`src/rtl/regfile_wb_arbiter_if.sv`:
```
// Writeback arbiter bus: two writeback sources in, one register file write port out.
// The master side drives the write requests; the slave side is the arbiter.
interface regfile_wb_arbiter_if;
   logic        valid0;
   logic        ready0;
   logic [3:0]  reg0;
   logic [31:0] data0;
   logic        valid1;
   logic        ready1;
   logic [3:0]  reg1;
   logic [31:0] data1;
   logic        regwrite;
   logic [3:0]  write_reg;
   logic [31:0] write_data;
   logic [15:0] busy_mask;

   modport master (
      output valid0, reg0, data0, valid1, reg1, data1,
      input  ready0, ready1, regwrite, write_reg, write_data, busy_mask
   );

   modport slave (
      input  valid0, reg0, data0, valid1, reg1, data1,
      output ready0, ready1, regwrite, write_reg, write_data, busy_mask
   );
endinterface

```
`src/rtl/regfile_wb_arbiter.sv`:
```
// Register file write-port arbiter: pipeline writeback (port 0) vs buffered multi-cycle results
// (port 1). Define WB_ARB_STARVE_EN to enable the port 1 starvation guard.
module regfile_wb_arbiter #(
   parameter int unsigned FIFO_DEPTH   = 2,
   parameter int unsigned STARVE_LIMIT = 4
) (
   input  logic                 i_clk,
   input  logic                 i_rst,
   regfile_wb_arbiter_if.slave  bus
);
   localparam int unsigned PTR_W = $clog2(FIFO_DEPTH);
   localparam int unsigned CNT_W = PTR_W + 1;

   if (FIFO_DEPTH < 2 || (FIFO_DEPTH & (FIFO_DEPTH - 1)) != 0 ||
       STARVE_LIMIT < 1 || STARVE_LIMIT > 15) begin : g_bad_params
      $error("regfile_wb_arbiter: FIFO_DEPTH or STARVE_LIMIT out of range");
   end

   logic [3:0]       r_fifo_reg  [FIFO_DEPTH];
   logic [31:0]      r_fifo_data [FIFO_DEPTH];
   logic [PTR_W-1:0] r_wr_ptr;
   logic [PTR_W-1:0] r_rd_ptr;
   logic [CNT_W-1:0] r_count;

   logic        r_regwrite;
   logic [3:0]  r_write_reg;
   logic [31:0] r_write_data;

   logic             w_empty;
   logic             w_full;
   logic             w_match0;
   logic             w_starve;
   logic             w_ready0;
   logic             w_ready1;
   logic             w_grant0;
   logic             w_push;
   logic             w_pop;
   logic [PTR_W-1:0] w_offset;
   logic [15:0]      w_busy;

   assign w_empty = (r_count == '0);
   assign w_full  = (r_count == CNT_W'(FIFO_DEPTH));

   // Scan live FIFO entries for the busy mask and for a port 0 WAW hazard.
   always_comb begin
      w_match0 = 1'b0;
      w_busy   = '0;
      w_offset = '0;
      for (int unsigned i = 0; i < FIFO_DEPTH; i++) begin
         w_offset = PTR_W'(i) - r_rd_ptr;
         if ({1'b0, w_offset} < r_count) begin
            w_busy[r_fifo_reg[i]] = 1'b1;
            if (r_fifo_reg[i] == bus.reg0) w_match0 = 1'b1;
         end
      end
      if (r_regwrite) w_busy[r_write_reg] = 1'b1;
      w_busy[0] = 1'b0;
   end

`ifdef WB_ARB_STARVE_EN
   logic [3:0] r_wait_cnt;

   assign w_starve = !w_empty && (r_wait_cnt >= 4'(STARVE_LIMIT));

   always_ff @(posedge i_clk or posedge i_rst) begin
      if (i_rst) begin
         r_wait_cnt <= '0;
      end else if (w_empty || w_pop) begin
         r_wait_cnt <= '0;
      end else if (r_wait_cnt != 4'hF) begin
         r_wait_cnt <= r_wait_cnt + 4'd1;
      end
   end
`else
   assign w_starve = 1'b0;
`endif

   assign w_ready0 = !((bus.reg0 != 4'd0) && w_match0) && !w_starve;
   assign w_ready1 = !w_full;
   assign w_grant0 = bus.valid0 && w_ready0;
   // Starvation already forces ready0 low, so the FIFO wins whenever port 0 does not.
   assign w_pop    = !w_empty && !w_grant0;
   assign w_push   = bus.valid1 && w_ready1;

   always_ff @(posedge i_clk) begin
      if (w_push) begin
         r_fifo_reg[r_wr_ptr]  <= bus.reg1;
         r_fifo_data[r_wr_ptr] <= bus.data1;
      end
   end

   always_ff @(posedge i_clk or posedge i_rst) begin
      if (i_rst) begin
         r_wr_ptr <= '0;
         r_rd_ptr <= '0;
         r_count  <= '0;
      end else begin
         if (w_push) r_wr_ptr <= r_wr_ptr + PTR_W'(1);
         if (w_pop)  r_rd_ptr <= r_rd_ptr + PTR_W'(1);
         r_count <= r_count + CNT_W'(w_push) - CNT_W'(w_pop);
      end
   end

   always_ff @(posedge i_clk or posedge i_rst) begin
      if (i_rst) begin
         r_regwrite   <= 1'b0;
         r_write_reg  <= '0;
         r_write_data <= '0;
      end else if (w_grant0) begin
         r_regwrite   <= (bus.reg0 != 4'd0);
         r_write_reg  <= bus.reg0;
         r_write_data <= bus.data0;
      end else if (w_pop) begin
         r_regwrite   <= (r_fifo_reg[r_rd_ptr] != 4'd0);
         r_write_reg  <= r_fifo_reg[r_rd_ptr];
         r_write_data <= r_fifo_data[r_rd_ptr];
      end else begin
         r_regwrite   <= 1'b0;
      end
   end

   assign bus.ready0     = w_ready0;
   assign bus.ready1     = w_ready1;
   assign bus.regwrite   = r_regwrite;
   assign bus.write_reg  = r_write_reg;
   assign bus.write_data = r_write_data;
   assign bus.busy_mask  = w_busy;
endmodule

```
`src/flat_wrapper.sv`:
```
// flat-port wrapper written by rule: the top's interface ports become plain ports
module regfile_wb_arbiter_flat 
#(
   parameter int unsigned FIFO_DEPTH   = 2,
   parameter int unsigned STARVE_LIMIT = 4
)
  (i_clk, i_rst, bus_valid0, bus_reg0, bus_data0, bus_valid1, bus_reg1, bus_data1, bus_ready0, bus_ready1, bus_regwrite, bus_write_reg, bus_write_data, bus_busy_mask);
  regfile_wb_arbiter_if bus_i ();
  input  logic i_clk;
  input  logic i_rst;
  input wire logic [$bits(bus_i.valid0)-1:0] bus_valid0;
  input wire logic [$bits(bus_i.reg0)-1:0] bus_reg0;
  input wire logic [$bits(bus_i.data0)-1:0] bus_data0;
  input wire logic [$bits(bus_i.valid1)-1:0] bus_valid1;
  input wire logic [$bits(bus_i.reg1)-1:0] bus_reg1;
  input wire logic [$bits(bus_i.data1)-1:0] bus_data1;
  output wire logic [$bits(bus_i.ready0)-1:0] bus_ready0;
  output wire logic [$bits(bus_i.ready1)-1:0] bus_ready1;
  output wire logic [$bits(bus_i.regwrite)-1:0] bus_regwrite;
  output wire logic [$bits(bus_i.write_reg)-1:0] bus_write_reg;
  output wire logic [$bits(bus_i.write_data)-1:0] bus_write_data;
  output wire logic [$bits(bus_i.busy_mask)-1:0] bus_busy_mask;
  assign bus_i.valid0 = bus_valid0;
  assign bus_i.reg0 = bus_reg0;
  assign bus_i.data0 = bus_data0;
  assign bus_i.valid1 = bus_valid1;
  assign bus_i.reg1 = bus_reg1;
  assign bus_i.data1 = bus_data1;
  assign bus_ready0 = bus_i.ready0;
  assign bus_ready1 = bus_i.ready1;
  assign bus_regwrite = bus_i.regwrite;
  assign bus_write_reg = bus_i.write_reg;
  assign bus_write_data = bus_i.write_data;
  assign bus_busy_mask = bus_i.busy_mask;
  regfile_wb_arbiter #(.FIFO_DEPTH(FIFO_DEPTH), .STARVE_LIMIT(STARVE_LIMIT)) u_core (.i_clk(i_clk), .i_rst(i_rst), .bus(bus_i));
endmodule
```
`config.mk`:
```
export PLATFORM = asap7
export DESIGN_NAME = regfile_wb_arbiter_flat
export DESIGN_NICKNAME = d
export VERILOG_FILES = /design/src/rtl/regfile_wb_arbiter_if.sv /design/src/rtl/regfile_wb_arbiter.sv /design/src/flat_wrapper.sv
export SDC_FILE = /design/constraint.sdc
export NUM_CORES = 1
export LEC_CHECK = 0
export BUFFER_PORTS_ARGS = -buffer_cell BUFx4_ASAP7_75t_R
export CAP_MARGIN = 5
export CORE_UTILIZATION = 45
export CORNER = WC
export CTS_CLUSTER_SIZE = 12
export DETAILED_ROUTE_END_ITERATION = 12
export PLACE_DENSITY = 0.8
export SETUP_SLACK_MARGIN = 2.0
export SYNTH_ARGS = -nofsm -noshare
export SYNTH_HDL_FRONTEND = slang
export SYNTH_SLANG_ARGS = --single-unit
```
`constraint.sdc`:
```
# times in ps, capacitances in fF
create_clock -name i_clk -period 620 [get_ports i_clk]
set_input_delay 186 -clock i_clk [delete_from_list [all_inputs] [get_ports i_clk]]
set_output_delay 186 -clock i_clk [all_outputs]
set_load 1 [all_outputs]
```
==> run metrics, run 1 <==
final estimated routing congestion in global placement 0.604; WL final 1980 µm; Detail Route Antenna Nets 0; Vias 6,708; global-route wire length before repair 3040 µm; Worst setup EP type output pin; share of flip-flops with an asynchronous set or reset 36.3%; Yosys reg bits 113; Routed WL per cell 2.04 µm; height of the die 15.8 µm; clock tree buffer depth 2; xor/xnor share of the synthesized area 1.71%; setup repair after global routing missed its margin true; maximum number of pins on one net before global-route repair 72; total setup violations reported at the end of the flow 16; area of the core region 185 µm²; LEAKAGE 1240 nW; Die Footprint 249 µm²; combinational family with the most area after synthesis compound AO/OA/AOI/OAI gates; Reg area 36.6 µm²; Top Family by Delay on Critical Path compound AO/OA/AOI/OAI gates; Worst Path Buf+Inv 1; violations in the final reports negative setup slack; Yosys Warn Count 1; Largest register FFs 64; Ant. Diodes 0; via count of the first global-routing pass 6,238; Worst Path Required 434 ps; min-delay worst type reg2reg; CTS tree built; post-synthesis share of cell area spent on and, or, nand and nor gates 22.0%; slowest cell on the critical path DFFASRHQNx1; Most used DFF post-synth DFFHQNx1; cts-stage hold buffer count 0; synthesis-to-layout area growth 28.5%; multi-input gate area in the final layout 41.6 µm²; total number of nets in the final design 931; worst endpoint data arrival time 455 ps; crit path setup slack, layout -21.0 ps; CTS H-tree depth 4; worst clock skew on the final layout 7.16 ps; number of pins exceeding their max-slew limit in the final report 0; number of buffers created by CTS 17; Remaining DRCs 0; number of fill cells in the layout 966; startpoint-to-endpoint class of the critical path reg2out; startpoint of the worst hold path u_core.r_fifo_data[0][21]; cell at the root of the clock tree BUFx4; portion of the post-synthesis area used by sequential elements 42.8%; worst hold slack after final layout 103 ps; start of the worst register-to-register path u_core.r_count[0]; average cell area after synthesis 0.128 µm²; DR pass1 iterations 6; maximum clock rate 1.56 GHz; max_slew headroom 32.0%; complex-gate fraction of the synthesized area 24.2%; clock transition at the registers of the reported paths 21 ps; Vias per Instance 6.93; die width 15.8 µm; largest fanout on the critical path 5; number of ports placed on the die boundary 131; Post-DP HPWL 1340 µm; startpoint types flop; cell area after synthesis 85.5 µm²; synthesized-area fraction occupied by adder cells 0%; clock sink total 113; Total GRT Usage 9.66%; MaxCap Viol Count 0; Starting Density 46.1%; VDD IR max 0.00325 V; final critical-path share of the clock period 103%; largest incremental delay on the critical path 110 ps; Least-Margin Pin Slew 218 ps; proportion of layout cells with a drive suffix above 1 37.2%; worst slack at placement -3.42 ps; number of I/O port buffers 129; cell row count 50; hold violation count in the final report 0; number of DRC markers in iteration 0 188; result of the run finished, violations left; Synth cell types 32; sum of overflow across all layers after global routing 0; insertion delay of the later-clocked pin in the worst-skew pair 121 ps; pwr/cell area 10,800 nW/µm²; Min Clock Period, post-route 641 ps; cell breakdown of the critical path AO21x2 > AND3x4 > AO32x1 > AO21x1 > BUFx4f; crit path from u_core.r_rd_ptr; post-synthesis cell count 667
-- synthesized netlist by cell type (3+ instances only) --
cell type,count,area share (%)
AO21x1,114,12
INVx1,79,4.0
NOR2x1,77,7.9
DFFHQNx1,72,25
DFFASRHQNx1,41,18
OA21x2,37,4.4
OR4x1,36,4.3
BUFx2,34,2.9
NAND2x1,34,3.5
OA211x2,29,4.0
AND3x1,28,2.9
BUFx3,15,1.5
AO32x1,13,1.8
AND2x2,10,1.0
XOR2x2,7,1.3
AO221x1,6,1.0
OAI21x1,6,0.82
OR2x2,5,0.51
OR3x1,4,0.41
BUFx6f,3,0.51
-- cells in the final DEF (no fill, tap or decap), drive strengths merged --
master     Yosys  routed
NOR2          78      78
OR4           36      36
INV           79      85
OR3            5       5
DFFASRHQN     41      41
NAND3          3       3
DFFHQN        72      72
AND4           2       2
OA31           2       2
AO32          13      13
AO21         114     114
OR2            5       5
TIELO          1       1
NAND2         34      34
AND2          10      10
AO221          6       6
TIEHI          1      41
AND3          28      28
BUF           54     208
XOR2           8       8
OA211         29      29
AND5           2       2
OA21          37      37
XNOR2          1       1
OAI21          6       7
-- per-layer routing --
layer	global-route usage [%]	routed length, µm	up-vias	part of all wire [%]
M4	3.88	256	104	13
M5	4.76	132	0	6.7
M6	0	0	0	0
M1	-	-	2604	-
M2	21.4	717	3501	36
M7	0	0	-	0
M3	17.8	869	499	44
-- worst reg2reg max path: stages, from the launching register on --
cell	delay [ps]
DFFASRHQNx1	94
BUFx3	39
BUFx2	33
BUFx2	30
BUFx2	37
NAND2x1	96
BUFx6f	67
OA211x2	51
AO21x1	27
OA21x2	32
-- power breakdown --
part	switching (mW)	total, mW	internal, mW
combinational	0.266	0.596	0.329
clock	0.0712	0.203	0.132
sequential	0.0577	0.382	0.324
-- cells by family after synthesis --
| family | after synthesis |
|---|---|
| AOI/OAI and AO/OA | 207 |
| and+or+nand+nor | 203 |
| xor gates and xnor gates | 9 |
| DFF | 113 |
| buffers and inverters | 133 |
| other | 2 |
-- final cells by class --
cell class	instances	share of cell area [%]
inverters	79	3.19
clock inverters	6	0.425
multi-input cells	420	37.9
clock buffers	26	4.52
well taps	100	2.66
tie cells	42	1.67
flip-flops and latches	113	33.3
repair buffers	182	16.3
-- path summary, 6_finish.rpt --
check                                       endpoint  slack (ps)  depth (start not counted)
max in group asynchronous  u_core.bus.write_data[22]         346                          3
setup / recovery                    bus_busy_mask[5]         -21                          5
hold / removal             u_core.r_fifo_data[0][21]         103                          2
setup reg to reg           u_core.bus.write_data[30]          82                          9
hold reg to reg            u_core.r_fifo_data[0][21]         103                          2
min in group asynchronous  u_core.bus.write_data[30]         130                          2
-- timing repair --
action                                 CTS  global route
setup endpoints to repair               16            17
setup buffers                           24             8
pin swaps                               16             7
gates resized for setup                 35             2
endpoints found under the hold margin    0             0
cloned                                   1             0
-- stage by stage --
step	setup TNS [ps]	power [mW]	std cells	utilization (%)	cell area (µm²)
after CTS	-185	1.17	960	58.9	109
after global routing	-452	1.22	968	59.3	110
after detailed placement	-3.81	0.937	903	54.4	101
after floorplan	0	0.819	707	-	87.2
final	-208	1.18	968	59.3	110
after global placement	-1.88	0.932	903	54.4	101
Power figures use the tool's default switching activity.
==> run 2, diff against run 1 <==
- CORE_UTILIZATION: 45 -> 55
- PLACE_DENSITY: 0.8 -> 0.93
==> run 2 against run 1 <==
The flow still finishes with violations (negative setup slack). Die area fell by 16%. Critical path depth rose by 1. Flip-flop and latch count unchanged. Clock power rose by 9%. Setup slack worse by 6.2 ps. Combinational power about the same. Cell area is 0.36% higher. Power rose by 1.8%. Clock skew up 2.1 ps. Clock-buffer cell count up 2. Register-to-register slack better by 23 ps. Sequential power about the same. Critical path type unchanged.
==> run metrics, run 2 (same netlist as run 1, synthesis figures left out) <==
number of pins exceeding their max-slew limit in the final report 0; Vias 6,820; number of buffers created by CTS 17; hold violation count in the final report 0; post-route setup TNS -319 ps; global-route wire length before repair 3130 µm; startpoint types flop; CTS tree built; Detail Route Antenna Nets 0; overall power consumption 1.20 mW; Worst setup EP type output pin; max_slew headroom 24.3%; cell row count 45; crit path setup slack, layout -27.2 ps; clock tree buffer depth 2; height of the die 14.5 µm; setup repair after global routing missed its margin true; Min Clock Period, post-route 647 ps; Sequential Power Share 31.8%; most common cell after layout, fill and taps aside AO21x1; number of DRC markers in iteration 0 188; fraction of power spent switching nets 33.2%; switching power 399 µW; proportion of layout cells with a drive suffix above 1 37.4%; WL final 2020 µm; insertion delay of the later-clocked pin in the worst-skew pair 123 ps; worst clock skew on the final layout 9.25 ps; clock sink total 113; violations in the final reports negative setup slack; multi-input gate area in the final layout 41.6 µm²; min-delay worst type reg2reg; DR pass1 iterations 4; Routed WL per cell 2.10 µm; maximum clock rate 1.55 GHz; Vias per Instance 7.12; result of the run finished, violations left; cell breakdown of the critical path INVx2 > AO21x2 > AND3x4 > AO32x1 > AO21x1 > BUFx4f; LEAKAGE 1250 nW; Ant. Diodes 0; Top Family by Delay on Critical Path compound AO/OA/AOI/OAI gates; final estimated routing congestion in global placement 0.645; largest incremental delay on the critical path 100 ps; Total GRT Usage 11.7%; clock transition at the registers of the reported paths 20 ps; synthesis-to-layout area growth 28.9%; Worst Path Required 434 ps; largest fanout on the critical path 6; number of fill cells in the layout 649; Remaining DRCs 0; Worst Path Buf+Inv 2; CTS H-tree depth 4; Largest register FFs 64; Die Footprint 209 µm²; slowest cell on the critical path DFFASRHQNx1; sum of overflow across all layers after global routing 0; area of the core region 151 µm²; total setup violations reported at the end of the flow 15; worst endpoint data arrival time 461 ps; maximum number of pins on one net before global-route repair 60; internal power 803 µW; portion of total power attributed to the clock network 18.5%; cell count after placement 896; Final Core Density 73.0%; Least-Margin Pin Slew 242 ps; cell at the root of the clock tree BUFx4; via count of the first global-routing pass 6,497; final non-filler cell total 958; pwr/cell area 10,900 nW/µm²; startpoint-to-endpoint class of the critical path reg2out; total number of nets in the final design 931; commonest cells after routing, fill and taps aside 113 x AO21x1, 112 x BUFx4, 76 x NOR2x1, 74 x INVx1, 70 x DFFHQNx1; VDD IR max 0.00378 V; number of I/O port buffers 129; MaxCap Viol Count 0; Post-DP HPWL 1330 µm; Reg area 36.6 µm²; final critical-path share of the clock period 104%; Comb power frac 49.7%; die width 14.5 µm; Starting Density 56.6%; number of ports placed on the die boundary 131
[run 2: cell count changes in the layout (fill, tap and decap cells not counted), sizes merged]
| cell | delta |
|---|---|
| BUF | +3 |
| INV | -2 |
| OAI21 | -1 |
[run 2: layer usage]
metal | global-route usage, % | wire (µm)
M6 | 0 | 0
M2 | 23.3 | 614
M4 | 4.07 | 250
M7 | 0.0545 | 0
M5 | 4.91 | 110
M3 | 24.9 | 1040
[run 2: final timing paths]
| path | startpoint | endpoint | slack, ps | cells after the start |
|---|---|---|---|---|
| min in group asynchronous | i_rst | u_core.bus.write_data[8] | 124 | 2 |
| max in group asynchronous | i_rst | u_core.bus.write_data[21] | 360 | 3 |
| worst max register to register | u_core.r_count[1] | u_core.r_rd_ptr | 105 | 8 |
| worst max-delay path | u_core.r_count[1] | bus_busy_mask[5] | -27 | 6 |
| worst min-delay path | u_core.r_fifo_data[0][21] | u_core.r_fifo_data[0][21] | 103 | 2 |
| worst min register to register | u_core.r_fifo_data[0][21] | u_core.r_fifo_data[0][21] | 103 | 2 |
[run 2: power by group through the flow]
stage                     combinational, mW  clock, mW  sequential (mW)
after detailed placement              0.543          0            0.391
after CTS                             0.581      0.223            0.382
final                                 0.597      0.222            0.383
after global routing                  0.623      0.229            0.387
after floorplan                       0.442          0            0.378
after global placement                0.537          0            0.389
[run 2: worst reg2reg max path, stage by stage, from the launching register on]
cell	delay (ps)
DFFASRHQNx1	100
BUFx3	41
OAI21x1	34
BUFx3	45
NAND3x2	25
NOR2x2	26
BUFx3	71
OR3x2	94
XNOR2x2	51
[run 2: stage by stage]
stage | setup slack (ps) | instance area, µm² | hold WS (ps)
finish | -27.2 | 110 | 103
global route | -36.0 | 110 | 101
CTS | -24.0 | 109 | 104
detailed placement | -8.19 | 101 | 103
global placement | -6.64 | 101 | 101
floorplan | 56.0 | 87.2 | 98.4
[run 2: final cells by class]
type | count | share of cell area, %
multi-input cells | 419 | 37.8
flip-flops and latches | 113 | 33.2
repair buffers | 183 | 16.3
clock buffers | 28 | 5.25
inverters | 79 | 3.20
well taps | 90 | 2.38
tie cells | 42 | 1.67
clock inverters | 4 | 0.265
[run 2: repair_timing]
item / CTS / global route
cloned: 0 / 0
resized for setup: 23 / 12
hold buffers: 0 / 0
setup buffers: 23 / 7
pin swaps: 14 / 15
endpoints found under the setup margin: 16 / 16
==> run 3, diff against run 2 <==
- clock period: 620 -> 780 ps (I/O delays scaled with it)
==> run 3 against run 2 <==
The run now ends clean. Sequential share of layout area is 1.6 points higher. Flip-flop and latch count stayed put. Clock power is 29% lower. Setup slack better by 52 ps. Cell area is 4.6% lower. Sequential power is 19% lower. Combinational power is 28% lower. Cell count is 4.1% lower. First-iteration DRC count is 9.0% higher. Critical path depth stayed put. Global-route usage is 0.90 points lower.
==> run metrics, run 3 (same netlist as run 1, synthesis figures left out) <==
largest fanout on the critical path 6; DR pass1 iterations 4; overall power consumption 899 µW; cts-stage hold buffer count 0; largest incremental delay on the critical path 113 ps; sum of overflow across all layers after global routing 0; worst endpoint data arrival time 521 ps; cell breakdown of the critical path INVx1 > AO21x1 > AND3x1 > AO32x1 > AO21x1 > BUFx4; Starting Density 56.6%; result of the run complete, no violations; most used cell along the critical path AO21x1; MaxCap Viol Count 0; final critical-path share of the clock period 96.8%; Top Family by Delay on Critical Path compound AO/OA/AOI/OAI gates; Worst Path Required 546 ps; global-route wire length before repair 2890 µm; clock sink total 113; pwr/cell area 8550 nW/µm²; Die Footprint 209 µm²; number of DRC markers in iteration 0 205; wire length on M4 236 µm; # resized after CTS 0; most common cell after layout, fill and taps aside BUFx4; Largest register FFs 64; Worst Path Buf+Inv 2; M3 WL 907 µm; insertion delay of the later-clocked pin in the worst-skew pair 121 ps; hold violation count in the final report 0; Reg area 36.5 µm²; Vias per Instance 7.16; final estimated routing congestion in global placement 0.626; total setup violations reported at the end of the flow 0; maximum number of pins on one net before global-route repair 54; total number of nets in the final design 892; number of fill cells in the layout 739; Min Clock Period, post-route 755 ps; Detail Route Antenna Nets 0; via count of the first global-routing pass 5,984; number of I/O port buffers 129; Vias 6,579; post-route setup TNS 0 ps; Routed WL per cell 2.01 µm; wl on M2 609 µm; setup repair after global routing missed its margin false; number of pins exceeding their max-slew limit in the final report 0; height of the die 14.5 µm; highest metal layer with signal wires M5; VDD IR max 0.00238 V; worst clock skew on the final layout 7.03 ps; Post-CTS Repair Setup Buffers 0; Worst setup EP type output pin; commonest cells after routing, fill and taps aside 131 x BUFx4, 114 x AO21x1, 77 x INVx1, 77 x NOR2x1, 72 x DFFHQNx1; CTS tree built; Remaining DRCs 0; multi-input gate area in the final layout 40.9 µm²; max_slew headroom 22.7%; number of buffers created by CTS 17; min-delay worst type reg2reg; Least-Margin Pin Slew 247 ps; slowest cell on the critical path DFFASRHQNx1; startpoint types flop; synthesis-to-layout area growth 23.0%; clock tree buffer depth 2; clock transition at the registers of the reported paths 20 ps; LEAKAGE 1160 nW; number of ports placed on the die boundary 131; worst hold slack after final layout 101 ps; cell row count 45; Post-DP HPWL 1300 µm; CTS H-tree depth 4; startpoint-to-endpoint class of the critical path reg2out; Ant. Diodes 0; die width 14.5 µm; area of the core region 151 µm²; Total GRT Usage 10.8%; WL final 1850 µm; maximum clock rate 1.32 GHz; cell at the root of the clock tree BUFx4; proportion of layout cells with a drive suffix above 1 32.8%
==> run 3: cell count changes in the layout (fill, tap and decap cells not counted), moves of 3 or more <==
cell / before / now
BUFx5: 4 / 0
BUFx2: 35 / 14
INVx2: 5 / 2
BUFx4f: 19 / 5
INVx1: 74 / 77
AND3x2: 3 / 0
BUFx3: 13 / 4
BUFx4: 112 / 131
AND3x1: 24 / 28
BUFx8: 4 / 0
==> run 3: per-stage QoR <==
| step | cells | instance area, µm² | worst slack, ps | utilization [%] |
|---|---|---|---|---|
| after floorplan | 707 | 87.2 | 120 | - |
| final | 919 | 105 | 25.1 | 69.7 |
| after CTS | 915 | 105 | 23.5 | 69.5 |
| after global routing | 919 | 105 | 8.50 | 69.7 |
| after global placement | 883 | 99.5 | 51.1 | 65.9 |
| after detailed placement | 883 | 99.5 | 49.3 | 65.9 |
==> run 3: area by class of cell <==
| cell class | count | area share (%) |
|---|---|---|
| Sequential cell | 113 | 34.8 |
| Tap cell | 90 | 2.50 |
| Clock inverter | 2 | 0.139 |
| Tie cell | 42 | 1.75 |
| Inverter | 79 | 3.31 |
| Multi-Input combinational cell | 419 | 38.9 |
| Timing Repair Buffer | 144 | 13.7 |
| Clock buffer | 30 | 4.94 |
==> run 3: path summary, 6_finish.rpt <==
kind                                           startpoint                         to  slack [ps]  cells after the start
worst max-delay path                    u_core.r_count[1]           bus_busy_mask[6]          25                      6
worst min-delay path            u_core.r_fifo_data[0][21]  u_core.r_fifo_data[0][21]         101                      2
worst max register to register    u_core.r_fifo_reg[0][2]        u_core.bus.regwrite         187                      6
worst min register to register  u_core.r_fifo_data[0][21]  u_core.r_fifo_data[0][21]         101                      2
max in group asynchronous                           i_rst   u_core.bus.write_data[6]         453                      3
min in group asynchronous                           i_rst   u_core.bus.write_data[9]         175                      2
==> run 3: worst register-to-register path, stage delays in order (launching register included) <==
cell      delay (ps)
DFFHQNx1         136
XOR2x1            57
AND4x1            61
AND3x1            49
BUFx2            104
OR3x2            101
AO32x1            49
==> run 3: layer usage <==
metal	up-vias	global-route usage (%)
M7	-	0.109
M6	0	0.0305
M5	0	4.54
M4	112	3.87
M3	523	21.6
M2	3420	23.0
M1	2524	-
==> run 3: power by group <==
part | internal [mW] | leakage, nW | switching, mW
registers | 0.257 | 321 | 0.0541
clock network | 0.104 | 105 | 0.0532
logic | 0.238 | 731 | 0.191
